<file path="src/rtl/intr_pkg.sv">
// Shared definitions for the interrupt controller.
//   intr_state_t  : controller handshake state (IDLE, REQ, SERV)
//   N_IRQ_DEFAULT : default number of interrupt sources
package intr_pkg;

  typedef enum logic [1:0] {
    IDLE = 2'd0,
    REQ  = 2'd1,
    SERV = 2'd2
  } intr_state_t;

  localparam int unsigned N_IRQ_DEFAULT = 8;

endpackage

</file>
<file path="src/rtl/intr_prio_enc.sv">
// Combinational priority encoder; the highest set index wins.
//   req : request bits, one per source
//   idx : index of the highest set bit (0 when none set)
//   any : at least one request bit set
module intr_prio_enc #(
  parameter  int unsigned N_IRQ = 8,
  localparam int unsigned VEC_W = $clog2(N_IRQ)
) (
  input  logic [N_IRQ-1:0] req,
  output logic [VEC_W-1:0] idx,
  output logic             any
);

  // Ascending scan: a later (higher) hit overwrites an earlier one.
  always_comb begin
    idx = '0;
    any = 1'b0;
    for (int unsigned i = 0; i < N_IRQ; i++) begin
      if (req[i]) begin
        idx = VEC_W'(i);
        any = 1'b1;
      end
    end
  end

endmodule

</file>
<file path="src/rtl/intr_ctrl.sv">
// Interrupt controller: edge/level pending latches, per-source masking,
// global enable and a request/ack/eoi handshake with a single in-service slot.
//   clk, rst   : clock, synchronous active-high reset
//   irq_in     : raw interrupt lines
//   edge_mode  : per source, 1 = rising-edge, 0 = level
//   mask       : per source enable
//   ena        : global enable
//   ack, eoi   : CPU accept / end-of-interrupt pulses
//   intr_req   : registered request to the core
//   vec        : registered vector of requested / in-service source
//   in_service : high from accepted ack until eoi
//   pending    : pending register readback
module intr_ctrl
  import intr_pkg::*;
#(
  parameter  int unsigned N_IRQ = N_IRQ_DEFAULT,
  localparam int unsigned VEC_W = $clog2(N_IRQ)
) (
  input  logic             clk,
  input  logic             rst,
  input  logic [N_IRQ-1:0] irq_in,
  input  logic [N_IRQ-1:0] edge_mode,
  input  logic [N_IRQ-1:0] mask,
  input  logic             ena,
  input  logic             ack,
  input  logic             eoi,
  output logic             intr_req,
  output logic [VEC_W-1:0] vec,
  output logic             in_service,
  output logic [N_IRQ-1:0] pending
);

  intr_state_t      state_q, state_d;
  logic [N_IRQ-1:0] irq_q, irq_d;
  logic [N_IRQ-1:0] pending_q, pending_d;
  logic [VEC_W-1:0] vec_q, vec_d;
  logic             intr_req_q, intr_req_d;
  logic             in_service_q, in_service_d;

  logic [N_IRQ-1:0] rise;
  logic [N_IRQ-1:0] clr;
  logic [N_IRQ-1:0] cand;
  logic [VEC_W-1:0] enc_idx;
  logic             enc_any;

  intr_prio_enc #(.N_IRQ(N_IRQ)) u_prio_enc (
    .req (cand),
    .idx (enc_idx),
    .any (enc_any)
  );

  always_comb begin
    irq_d = irq_in;
    rise  = irq_in & ~irq_q;
    cand  = pending_q & mask;

    clr = '0;
    if ((state_q == REQ) && ack && edge_mode[vec_q]) begin
      clr[vec_q] = 1'b1;
    end

    // Edge sources: set beats clear. Level sources track the line directly.
    pending_d = (edge_mode & (rise | (pending_q & ~clr))) | (~edge_mode & irq_in);
  end

  always_comb begin
    state_d      = state_q;
    vec_d        = vec_q;
    intr_req_d   = intr_req_q;
    in_service_d = in_service_q;
    unique case (state_q)
      IDLE: begin
        if (ena && enc_any) begin
          state_d    = REQ;
          vec_d      = enc_idx;
          intr_req_d = 1'b1;
        end
      end
      REQ: begin
        if (ack) begin
          state_d      = SERV;
          intr_req_d   = 1'b0;
          in_service_d = 1'b1;
        end else if (!ena || !cand[vec_q]) begin
          state_d    = IDLE;
          intr_req_d = 1'b0;
        end
      end
      SERV: begin
        if (eoi) begin
          state_d      = IDLE;
          in_service_d = 1'b0;
        end
      end
      default: begin
        state_d      = IDLE;
        intr_req_d   = 1'b0;
        in_service_d = 1'b0;
      end
    endcase
  end

  always_ff @(posedge clk) begin
    if (rst) begin
      state_q      <= IDLE;
      irq_q        <= '0;
      pending_q    <= '0;
      vec_q        <= '0;
      intr_req_q   <= 1'b0;
      in_service_q <= 1'b0;
    end else begin
      state_q      <= state_d;
      irq_q        <= irq_d;
      pending_q    <= pending_d;
      vec_q        <= vec_d;
      intr_req_q   <= intr_req_d;
      in_service_q <= in_service_d;
    end
  end

  assign intr_req   = intr_req_q;
  assign vec        = vec_q;
  assign in_service = in_service_q;
  assign pending    = pending_q;

endmodule

</file>
<file path="config.mk">
export PLATFORM = asap7
export DESIGN_NAME = intr_ctrl
export DESIGN_NICKNAME = d
export VERILOG_FILES = /design/src/rtl/intr_pkg.sv /design/src/rtl/intr_prio_enc.sv /design/src/rtl/intr_ctrl.sv
export SDC_FILE = /design/constraint.sdc
export NUM_CORES = 1
export LEC_CHECK = 0
export BUFFER_PORTS_ARGS = -buffer_cell BUFx2_ASAP7_75t_R
export CAP_MARGIN = 20
export CORE_MARGIN = 3
export CORE_UTILIZATION = 52
export CORNER = BC
export CTS_CLUSTER_SIZE = 10
export DETAILED_ROUTE_END_ITERATION = 7
export PLACE_DENSITY = 0.78
export SLEW_MARGIN = 10
export SYNTH_ARGS = -nofsm -noshare
export SYNTH_HDL_FRONTEND = slang
export SYNTH_SLANG_ARGS = --single-unit
export TNS_END_PERCENT = 30
</file>
<file path="constraint.sdc">
# times in ps, capacitances in fF
create_clock -name clk -period 260 [get_ports clk]
set_clock_uncertainty 20 [all_clocks]
set_input_delay 13 -clock clk [delete_from_list [all_inputs] [get_ports clk]]
set_output_delay 13 -clock clk [all_outputs]
set_load 3 [all_outputs]
</file>
==> impl_metrics.tcl, run 1 <==
set metrics [dict create \
    status "complete, no violations" \
    min_period_ps 251 \
    ys.warnings.count 1 \
    finalNetCount 284 \
    chipHeight_microns 12.0 \
    syn_avg_cell_area_sq_um 0.120 \
    instances_no_fill 296 \
    io_pins 42 \
    cpMaxStageDelayCell "DFFHQNx1" \
    synth-xor-area-share_pct 0 \
    drt-wirelength-per-cell_microns 1.80 \
    hold_start "rst" \
    antenna_cells 0 \
    syn_area_sq_um 18.7 \
    wl_m2_microns 164 \
    io_buffers 41 \
    worstReg2RegStart "vec[1]" \
    viasPerCell 6.18 \
    cts_root_buf "BUFx2" \
    rows 21 \
    reg2reg_depth 7 \
    ys_seq_area_share_pct 35.9 \
    clock-sinks 23 \
    slew_violations 0 \
    post_synth_main_area_contributors "DFFHQNx1 36%, AND3x1 7.0%, AND2x2 6.6%" \
    grt-ovfl-total 0 \
    worst_setup_path_start_kind "flop" \
    setup_tns_ps 0 \
    cp_cell_sequence "NOR2x1, AND2x2, AO222x2, OA21x2, NAND3x1, AO21x2, BUFx2" \
    final_cell_mix "100 x BUFx2, 25 x INVx1, 23 x DFFHQNx1" \
    place_inst 236 \
    finalHoldViolations 0 \
    grt-busiest-layer "M3" \
    vias 1829 \
    ff2ff_setup_slack_ps 9 \
    htreeDepth 1 \
    clk_path_buf_depth 2 \
    grtUsagem3_pct 9.09 \
    fin_crit_sh_pct 96.5 \
    crit_type "reg2reg" \
    cap_violations 0 \
    cts_resized 0 \
    synth_top_area_cell "DFFHQNx1" \
    ys.flop_type "DFFHQNx1" \
    layout_commonest_cell "BUFx2" \
    fmax_mhz 3980 \
    leakage_uw 0.0161 \
    hp-class "in2reg" \
    drt_iter0_drc 43 \
    place_congestion 0.484 \
    m3_length_microns 252 \
    hold_ws_ps 1.56 \
    cp-endpoint "pending[2]" \
    cts_setup_buffers 0 \
    clkTransAtPathRegs_ps 30 \
    grt_pass1_vias 1838 \
    crit_path_max_fanout 12 \
    clk-insertion-delay-late_ps 36 \
    grt_pass1_wl_microns 840 \
    synthCells 156 \
    wl_m4_microns 68 \
    postLayoutCoreUtil_pct 80.2 \
    drc 0 \
    synthAdderAreaFrac_pct 0 \
    cpPeakStageDelay_ps 72 \
    cts_buffers 3 \
    syn_nets 185 \
    postRouteAntennaNets 0 \
    yosys.area.top_type_share_pct 35.9 \
    powerDensity_nw_per_um2 13400 \
    arrival_ps 261 \
    slew_headroom_pct 71.0 \
    ys_ff_latch 23 \
    setup_viol 0 \
    grtUsagem2_pct 7.35 \
    fillers 160 \
    fp.dieArea_sq_um 144 \
    dpl.hpwl_microns 408 \
    totalWireLength_microns 533 \
    synth_async_sr_flop_share_pct 0 \
    m4_usage_pct 2.64 \
    grt_use_total_pct 4.40 \
    timing.rr.end "pending[2]" \
    cts_tree "done" \
    initial_core_util_pct 55.5 \
    dpl-instance-area_sq_um 22.5 \
    grt_setup_unrepaired "false" \
    core_area_sq_um 33.7 \
    synth_comb_area_leader "compound AO/OA/AOI/OAI gates" \
    drive_above_1_share_pct 54.3 \
    ir_drop_mv 3.88 \
    synth_cell_types 23 \
    synth-simple-area-share_pct 27.2 \
    first_pass_iters 4 \
    worst_slew_pin_slew_ps 92.8 \
    stdcell_area_sq_um 27.0 \
    grt_max_degree 20 \
    synth_compound_gate_area_share_pct 27.3 \
    required_ps 270 \
    startpoint "vec[1]" \
    die_w_microns 12.0 \
    end_kind "flop" \
    syn2layout_area_growth_pct 44.6 \
]
[worst max-delay path: cells and delay by family, from the launching register on]
kind                   cells  cell delay (ps)
flip-flops                 1               72
AND/OR/NAND/NOR            3               63
AO/OA/AOI/OAI              3               75
buffers and inverters      1               13
[synth_stat cells (5+ instances only)]
library cell and instances:
DFFHQNx1 23, OR3x1 6, OAI21x1 5, INVx1 25, AND3x1 15, AO22x1 5, AO21x1 12, NAND2x1 11
OA21x2 9, AND2x2 14, OA211x2 5
[timing repair]
action | CTS | global route
setup endpoints to repair | 0 | 0
hold buffers | 56 | 0
hold endpoints to repair | 21 | 0
[report_power, final]
part           switching [uW]  internal, uW  leakage, uW
combinational            55.9          65.7       0.0121
sequential               10.8           145      0.00368
clock                    43.1          41.9     0.000359
[state kept, by name, indices dropped and copies added, names as in the netlist]
register	cells
in_service	1
intr_req	1
irq_q	8
pending	8
state_q	2
vec	3
[metal layers]
layer	part of all wire [%]	vias up
M3	47	139
M5	8.8	0
M6	0	0
M7	0	-
M4	13	35
M2	31	924
M1	-	731
[kinds of logic (layout without fill, tap and decap cells)]
family	after synthesis	after routing
AO/OA/AOI/OAI	46	46
flip-flops	23	23
AND/OR/NAND/NOR	55	55
buffers and inverters	32	130
[final cells by class]
type | instances | area [sq um] | area share [%]
inverters | 28 | 1.27 | 4.70
well taps | 42 | 1.22 | 4.54
clock buffers | 4 | 0.452 | 1.67
flip-flops and latches | 23 | 6.71 | 24.8
repair buffers | 98 | 7.16 | 26.5
multi-input cells | 101 | 10.2 | 37.7
[per-stage QoR]
| stage | worst slack, ps | power (uW) |
|---|---|---|
| 2_1_floorplan | 43.5 | 236 |
| 3_3_place_gp | 28.8 | 260 |
| 3_5_place_dp | 23.7 | 261 |
| 6_report | 9.05 | 362 |
| 4_1_cts | 12.6 | 361 |
| 5_1_grt | 5.49 | 372 |
[worst min path at each step]
stage            endpoint  cells past startpoint
2_1_floorplan    intr_req                      1
3_3_place_gp     intr_req                      2
3_5_place_dp     intr_req                      2
4_1_cts        state_q[0]                      5
5_1_grt        pending[7]                      6
6_report       state_q[0]                      5
No activity file was read; power rests on OpenSTA's default activity.
==> run 2: changes to the inputs <==
Settings changed: CORE_UTILIZATION 52 to 47, PLACE_DENSITY 0.78 to 0.75, SETUP_SLACK_MARGIN from default to 40.0.
Clock period 260 ps to 220 ps, I/O delays scaled along.
==> impl_metrics.tcl, run 2 (same netlist as run 1, synthesis figures left out) <==
set metrics [dict create \
    grt_pass1_wl_microns 858 \
    initial_core_util_pct 50.2 \
    io_pins 42 \
    first_pass_iters 4 \
    drt-wirelength-per-cell_microns 1.82 \
    critPathMostFrequentCell "AND3x1" \
    fp.dieArea_sq_um 151 \
    timing.rr.end "pending[7]" \
    slew_headroom_pct 69.9 \
    postRouteAntennaNets 0 \
    ff2ff_setup_slack_ps 13 \
    wl_m4_microns 65 \
    worstReg2RegStart "vec[0]" \
    hp-class "in2reg" \
    holdPathStages 6 \
    fin_crit_sh_pct 94.2 \
    place_congestion 0.499 \
    clk-insertion-delay-late_ps 36 \
    grt_use_total_pct 4.43 \
    drc 0 \
    viasPerCell 5.92 \
    clk_path_buf_depth 2 \
    worst_slew_pin_slew_ps 96.3 \
    timing.hold.worst_endpoint "pending[7]" \
    worst_setup_path_start_kind "flop" \
    cp_cell_sequence "AND3x1, AO21x1, AO222x2, OA21x2, AND3x1, OAI21x1" \
    cts_tree "done" \
    multi_input_area_sq_um 10.4 \
    io_buffers 41 \
    vias 1810 \
    arrival_ps 215 \
    leakage_uw 0.0171 \
    grt_setup_unrepaired "true" \
    cts_buffers 3 \
    crit_type "reg2reg" \
    dpl.hpwl_microns 413 \
    place_inst 242 \
    clock-sinks 23 \
    cts_root_buf "BUFx2" \
    seqCellArea_sq_um 6.74 \
    critPathTopFamily "compound AO/OA/AOI/OAI gates" \
    path_buf_inv 0 \
    grt_pass1_vias 1851 \
    dpl-instance-area_sq_um 23.1 \
    drive_above_1_share_pct 57.6 \
    grt_max_degree 20 \
    fillers 185 \
    powerDensity_nw_per_um2 14800 \
    final_cell_mix "100 x BUFx2, 24 x INVx1, 21 x DFFHQNx1" \
    finalHoldViolations 0 \
    chipHeight_microns 12.3 \
    die_w_microns 12.3 \
    totalWireLength_microns 556 \
    postLayoutCoreUtil_pct 75.0 \
    setup_viol 0 \
    ir_drop_mv 4.72 \
    cpMaxStageDelayCell "DFFHQNx2" \
    cpPeakStageDelay_ps 59 \
    finalNetCount 292 \
    min_period_ps 207 \
    m3_length_microns 247 \
    wl_m2_microns 181 \
    drt_iter0_drc 50 \
    grt-ovfl-total 0 \
    htreeDepth 1 \
    end_kind "flop" \
    setup_tns_ps 0 \
    stdcell_area_sq_um 27.9 \
    layout_commonest_cell "BUFx2" \
    reg2reg_depth 6 \
    hold_ws_ps 0.977 \
    instances_no_fill 306 \
    status "complete, no violations" \
    antenna_cells 0 \
    cap_violations 0 \
    hold_start "irq_in[7]" \
    fmax_mhz 4820 \
    core_area_sq_um 37.2 \
    syn2layout_area_growth_pct 49.5 \
    rows 22 \
    crit_path_max_fanout 7 \
    slew_violations 0 \
    clkTransAtPathRegs_ps 29 \
    required_ps 227 \
]
## run 2: changes by cell type in the layout (fill, tap and decap cells not counted), moves of 2 or more
cell | previous run | this run
AND2x4 | 0 | 2
BUFx3 | 1 | 9
DFFHQNx1 | 23 | 21
DFFHQNx2 | 0 | 2
AND2x2 | 14 | 12
## run 2: worst max path at each step
stage	from	endpoint	depth (start not counted)
finish	vec[0]	pending[7]	6
global route	vec[1]	pending[2]	7
CTS	pending[7]	vec[0]	6
detailed placement	vec[0]	pending[2]	6
global placement	vec[0]	pending[2]	6
floorplan	vec[1]	pending[2]	8
## run 2: area by class of cell
type                            count  area share, %
Sequential cell                    23           24.1
Tap cell                           44           4.60
Multi-Input combinational cell    101           37.2
Clock buffer                        4           1.04
Inverter                           28           4.65
Timing Repair Buffer              106           28.4
## run 2: worst register-to-register path, stage by stage, from the launching register on
cell and delay (ps):
DFFHQNx2 59, AND3x1 18, AO21x1 15, AO222x2 30
OA21x2 27, AND3x1 19, OAI21x1 10
## run 2: through the flow
stage | total power, uW | setup slack (ps)
floorplan | 280 | 6.98
global placement | 314 | 9.74
detailed placement | 316 | 5.92
CTS | 410 | 15.4
global route | 426 | 11.2
finish | 414 | 12.7
## run 2: where the power goes
group          switching (uW)  total [uW]  internal (uW)
Combinational            72.0         158           85.9
Sequential               10.3         182            172
Clock                    49.4        73.9           24.5
## run 2: timing repair
item | 4_1_cts | 5_1_grt
endpoints found under the setup margin | 12 | 12
hold endpoints to repair | 21 | 0
gates resized for setup | 4 | 2
setup buffers | 3 | 2
pin swaps | 4 | 3
hold buffers | 55 | 0
## run 2: metal layers
metal | part of all wire [%] | vias up | GRT usage (%)
M6 | 0 | 0 | 0
M2 | 33 | 924 | 7.78
M7 | 0 | - | 0
M4 | 12 | 31 | 2.35
M5 | 11 | 0 | 3.15
M3 | 44 | 108 | 8.54
M1 | - | 747 | -
==> run 3: changes to the inputs <==
Settings changed: CORE_UTILIZATION 47 to 56, PLACE_DENSITY 0.75 to 0.83, SKIP_LAST_GASP from default to 1.
Clock period 220 ps to 250 ps, I/O delays scaled along.
==> impl_metrics.tcl, run 3 (same netlist as run 1, synthesis figures left out) <==
set metrics [dict create \
    fmax_mhz 4630 \
    final_cell_mix "100 x BUFx2, 25 x INVx1, 21 x DFFHQNx1" \
    cpMaxStageDelayCell "DFFHQNx2" \
    totalWireLength_microns 641 \
    chipHeight_microns 11.8 \
    arrival_ps 226 \
    drt-wirelength-per-cell_microns 2.15 \
    die_w_microns 11.8 \
    leakage_uw 0.0169 \
    path_buf_inv 1 \
    clkTransAtPathRegs_ps 30 \
    clock-sinks 23 \
    grt_use_total_pct 5.45 \
    place_congestion 0.474 \
    finalNetCount 288 \
    htreeDepth 1 \
    cap_violations 0 \
    fin_crit_sh_pct 86.4 \
    io_buffers 41 \
    finalHoldViolations 0 \
    clk_path_buf_depth 2 \
    status "complete, no violations" \
    drt_iter0_drc 28 \
    io_pins 42 \
    hold_ws_ps 1.22 \
    dr.max_layer_used "M5" \
    antenna_cells 0 \
    fp.dieArea_sq_um 139 \
    first_pass_iters 4 \
    crit_type "reg2reg" \
    setup_viol 0 \
    cts_root_buf "BUFx2" \
    core_area_sq_um 30.9 \
    slew_headroom_pct 71.0 \
    worst_slew_pin_slew_ps 92.8 \
    vias 1980 \
    stdcell_area_sq_um 27.4 \
    dpl-instance-area_sq_um 22.5 \
    critPathTopFamily "compound AO/OA/AOI/OAI gates" \
    cpPeakStageDelay_ps 53 \
    grt_max_degree 20 \
    dpl.hpwl_microns 391 \
    end_kind "flop" \
    ir_drop_mv 9.87 \
    syn2layout_area_growth_pct 46.8 \
    powerDensity_nw_per_um2 13400 \
    postRouteAntennaNets 0 \
    viasPerCell 6.64 \
    rows 20 \
    cp_cell_sequence "BUFx6f, AND3x1, AO21x1, AO222x2, OA21x2, NAND3x1, AO21x2" \
    min_period_ps 216 \
    hp-class "in2reg" \
    layout_commonest_cell "BUFx2" \
    grt-ovfl-total 0 \
    m3_length_microns 319 \
    slew_violations 0 \
    wl_m4_microns 110 \
    required_ps 260 \
    grt_setup_unrepaired "true" \
    grt_pass1_vias 1905 \
    wl_m2_microns 171 \
    worst_setup_path_start_kind "flop" \
    drive_above_1_share_pct 56.2 \
    drc 0 \
    cts_tree "done" \
    clk-insertion-delay-late_ps 37 \
    cts_buffers 3 \
    crit_path_max_fanout 7 \
    initial_core_util_pct 60.4 \
    fillers 97 \
    setup_tns_ps 0 \
    grt_pass1_wl_microns 949 \
]
==> run 3: changes by cell type in the layout (fill, tap and decap cells not counted), sizes merged <==
| cell | previous run | this run |
|---|---|---|
| BUF | 110 | 106 |
==> run 3: stage by stage <==
step | util, % | worst slack [ps] | power [uW] | instances
6_report | 88.7 | 33.9 | 368 | 298
5_1_grt | 88.7 | 33.6 | 375 | 298
4_1_cts | 88.3 | 40.2 | 358 | 298
3_5_place_dp | 72.9 | 15.4 | 273 | 234
3_3_place_gp | 72.9 | 17.9 | 272 | 234
2_1_floorplan | - | 37.0 | 247 | 156
==> run 3: final timing paths <==
kind | slack (ps) | startpoint | endpoint | depth (start not counted)
hold reg to reg | 22 | irq_q[7] | pending[7] | 2
setup reg to reg | 34 | vec[1] | pending[0] | 7
setup / recovery | 34 | vec[1] | pending[0] | 7
hold / removal | 1 | rst | state_q[0] | 5
==> run 3: worst register-to-register path, stage by stage (launching register included) <==
cell and delay [ps]:
DFFHQNx2 53, BUFx6f 18, AND3x1 12, AO21x1 17, AO222x2 32, OA21x2 28, NAND3x1 15, AO21x2 16
==> run 3: layout make-up <==
cell class	count	area, sq um	share of cell area, %
repair buffers	102	7.64	27.9
flip-flops and latches	23	6.74	24.6
clock buffers	4	0.292	1.06
multi-input cells	101	10.3	37.6
inverters	28	1.27	4.63
well taps	40	1.17	4.26
==> run 3: metal layers <==
layer / vias up / GRT usage, %
M7: - / 0
M6: 0 / 0
M5: 0 / 2.30
M4: 32 / 3.28
M3: 216 / 11.4
M2: 993 / 9.64
M1: 739 / -
==> run 3: power by group <==
| group | switching [uW] | leakage (uW) | total (uW) | internal (uW) |
|---|---|---|---|---|
| Sequential | 10.1 | 0.00377 | 161 | 151 |
| Combinational | 65.8 | 0.0130 | 139 | 73.5 |
| Clock | 45.6 | 0.000174 | 67.1 | 21.5 |
==> run 3: timing repair <==
| action | CTS | global route |
|---|---|---|
| resized for setup | 2 | 4 |
| pin swaps | 0 | 6 |
| hold buffers | 55 | 0 |
| setup buffers | 5 | 0 |
| endpoints found under the setup margin | 8 | 11 |
| hold endpoints to repair | 21 | 0 |
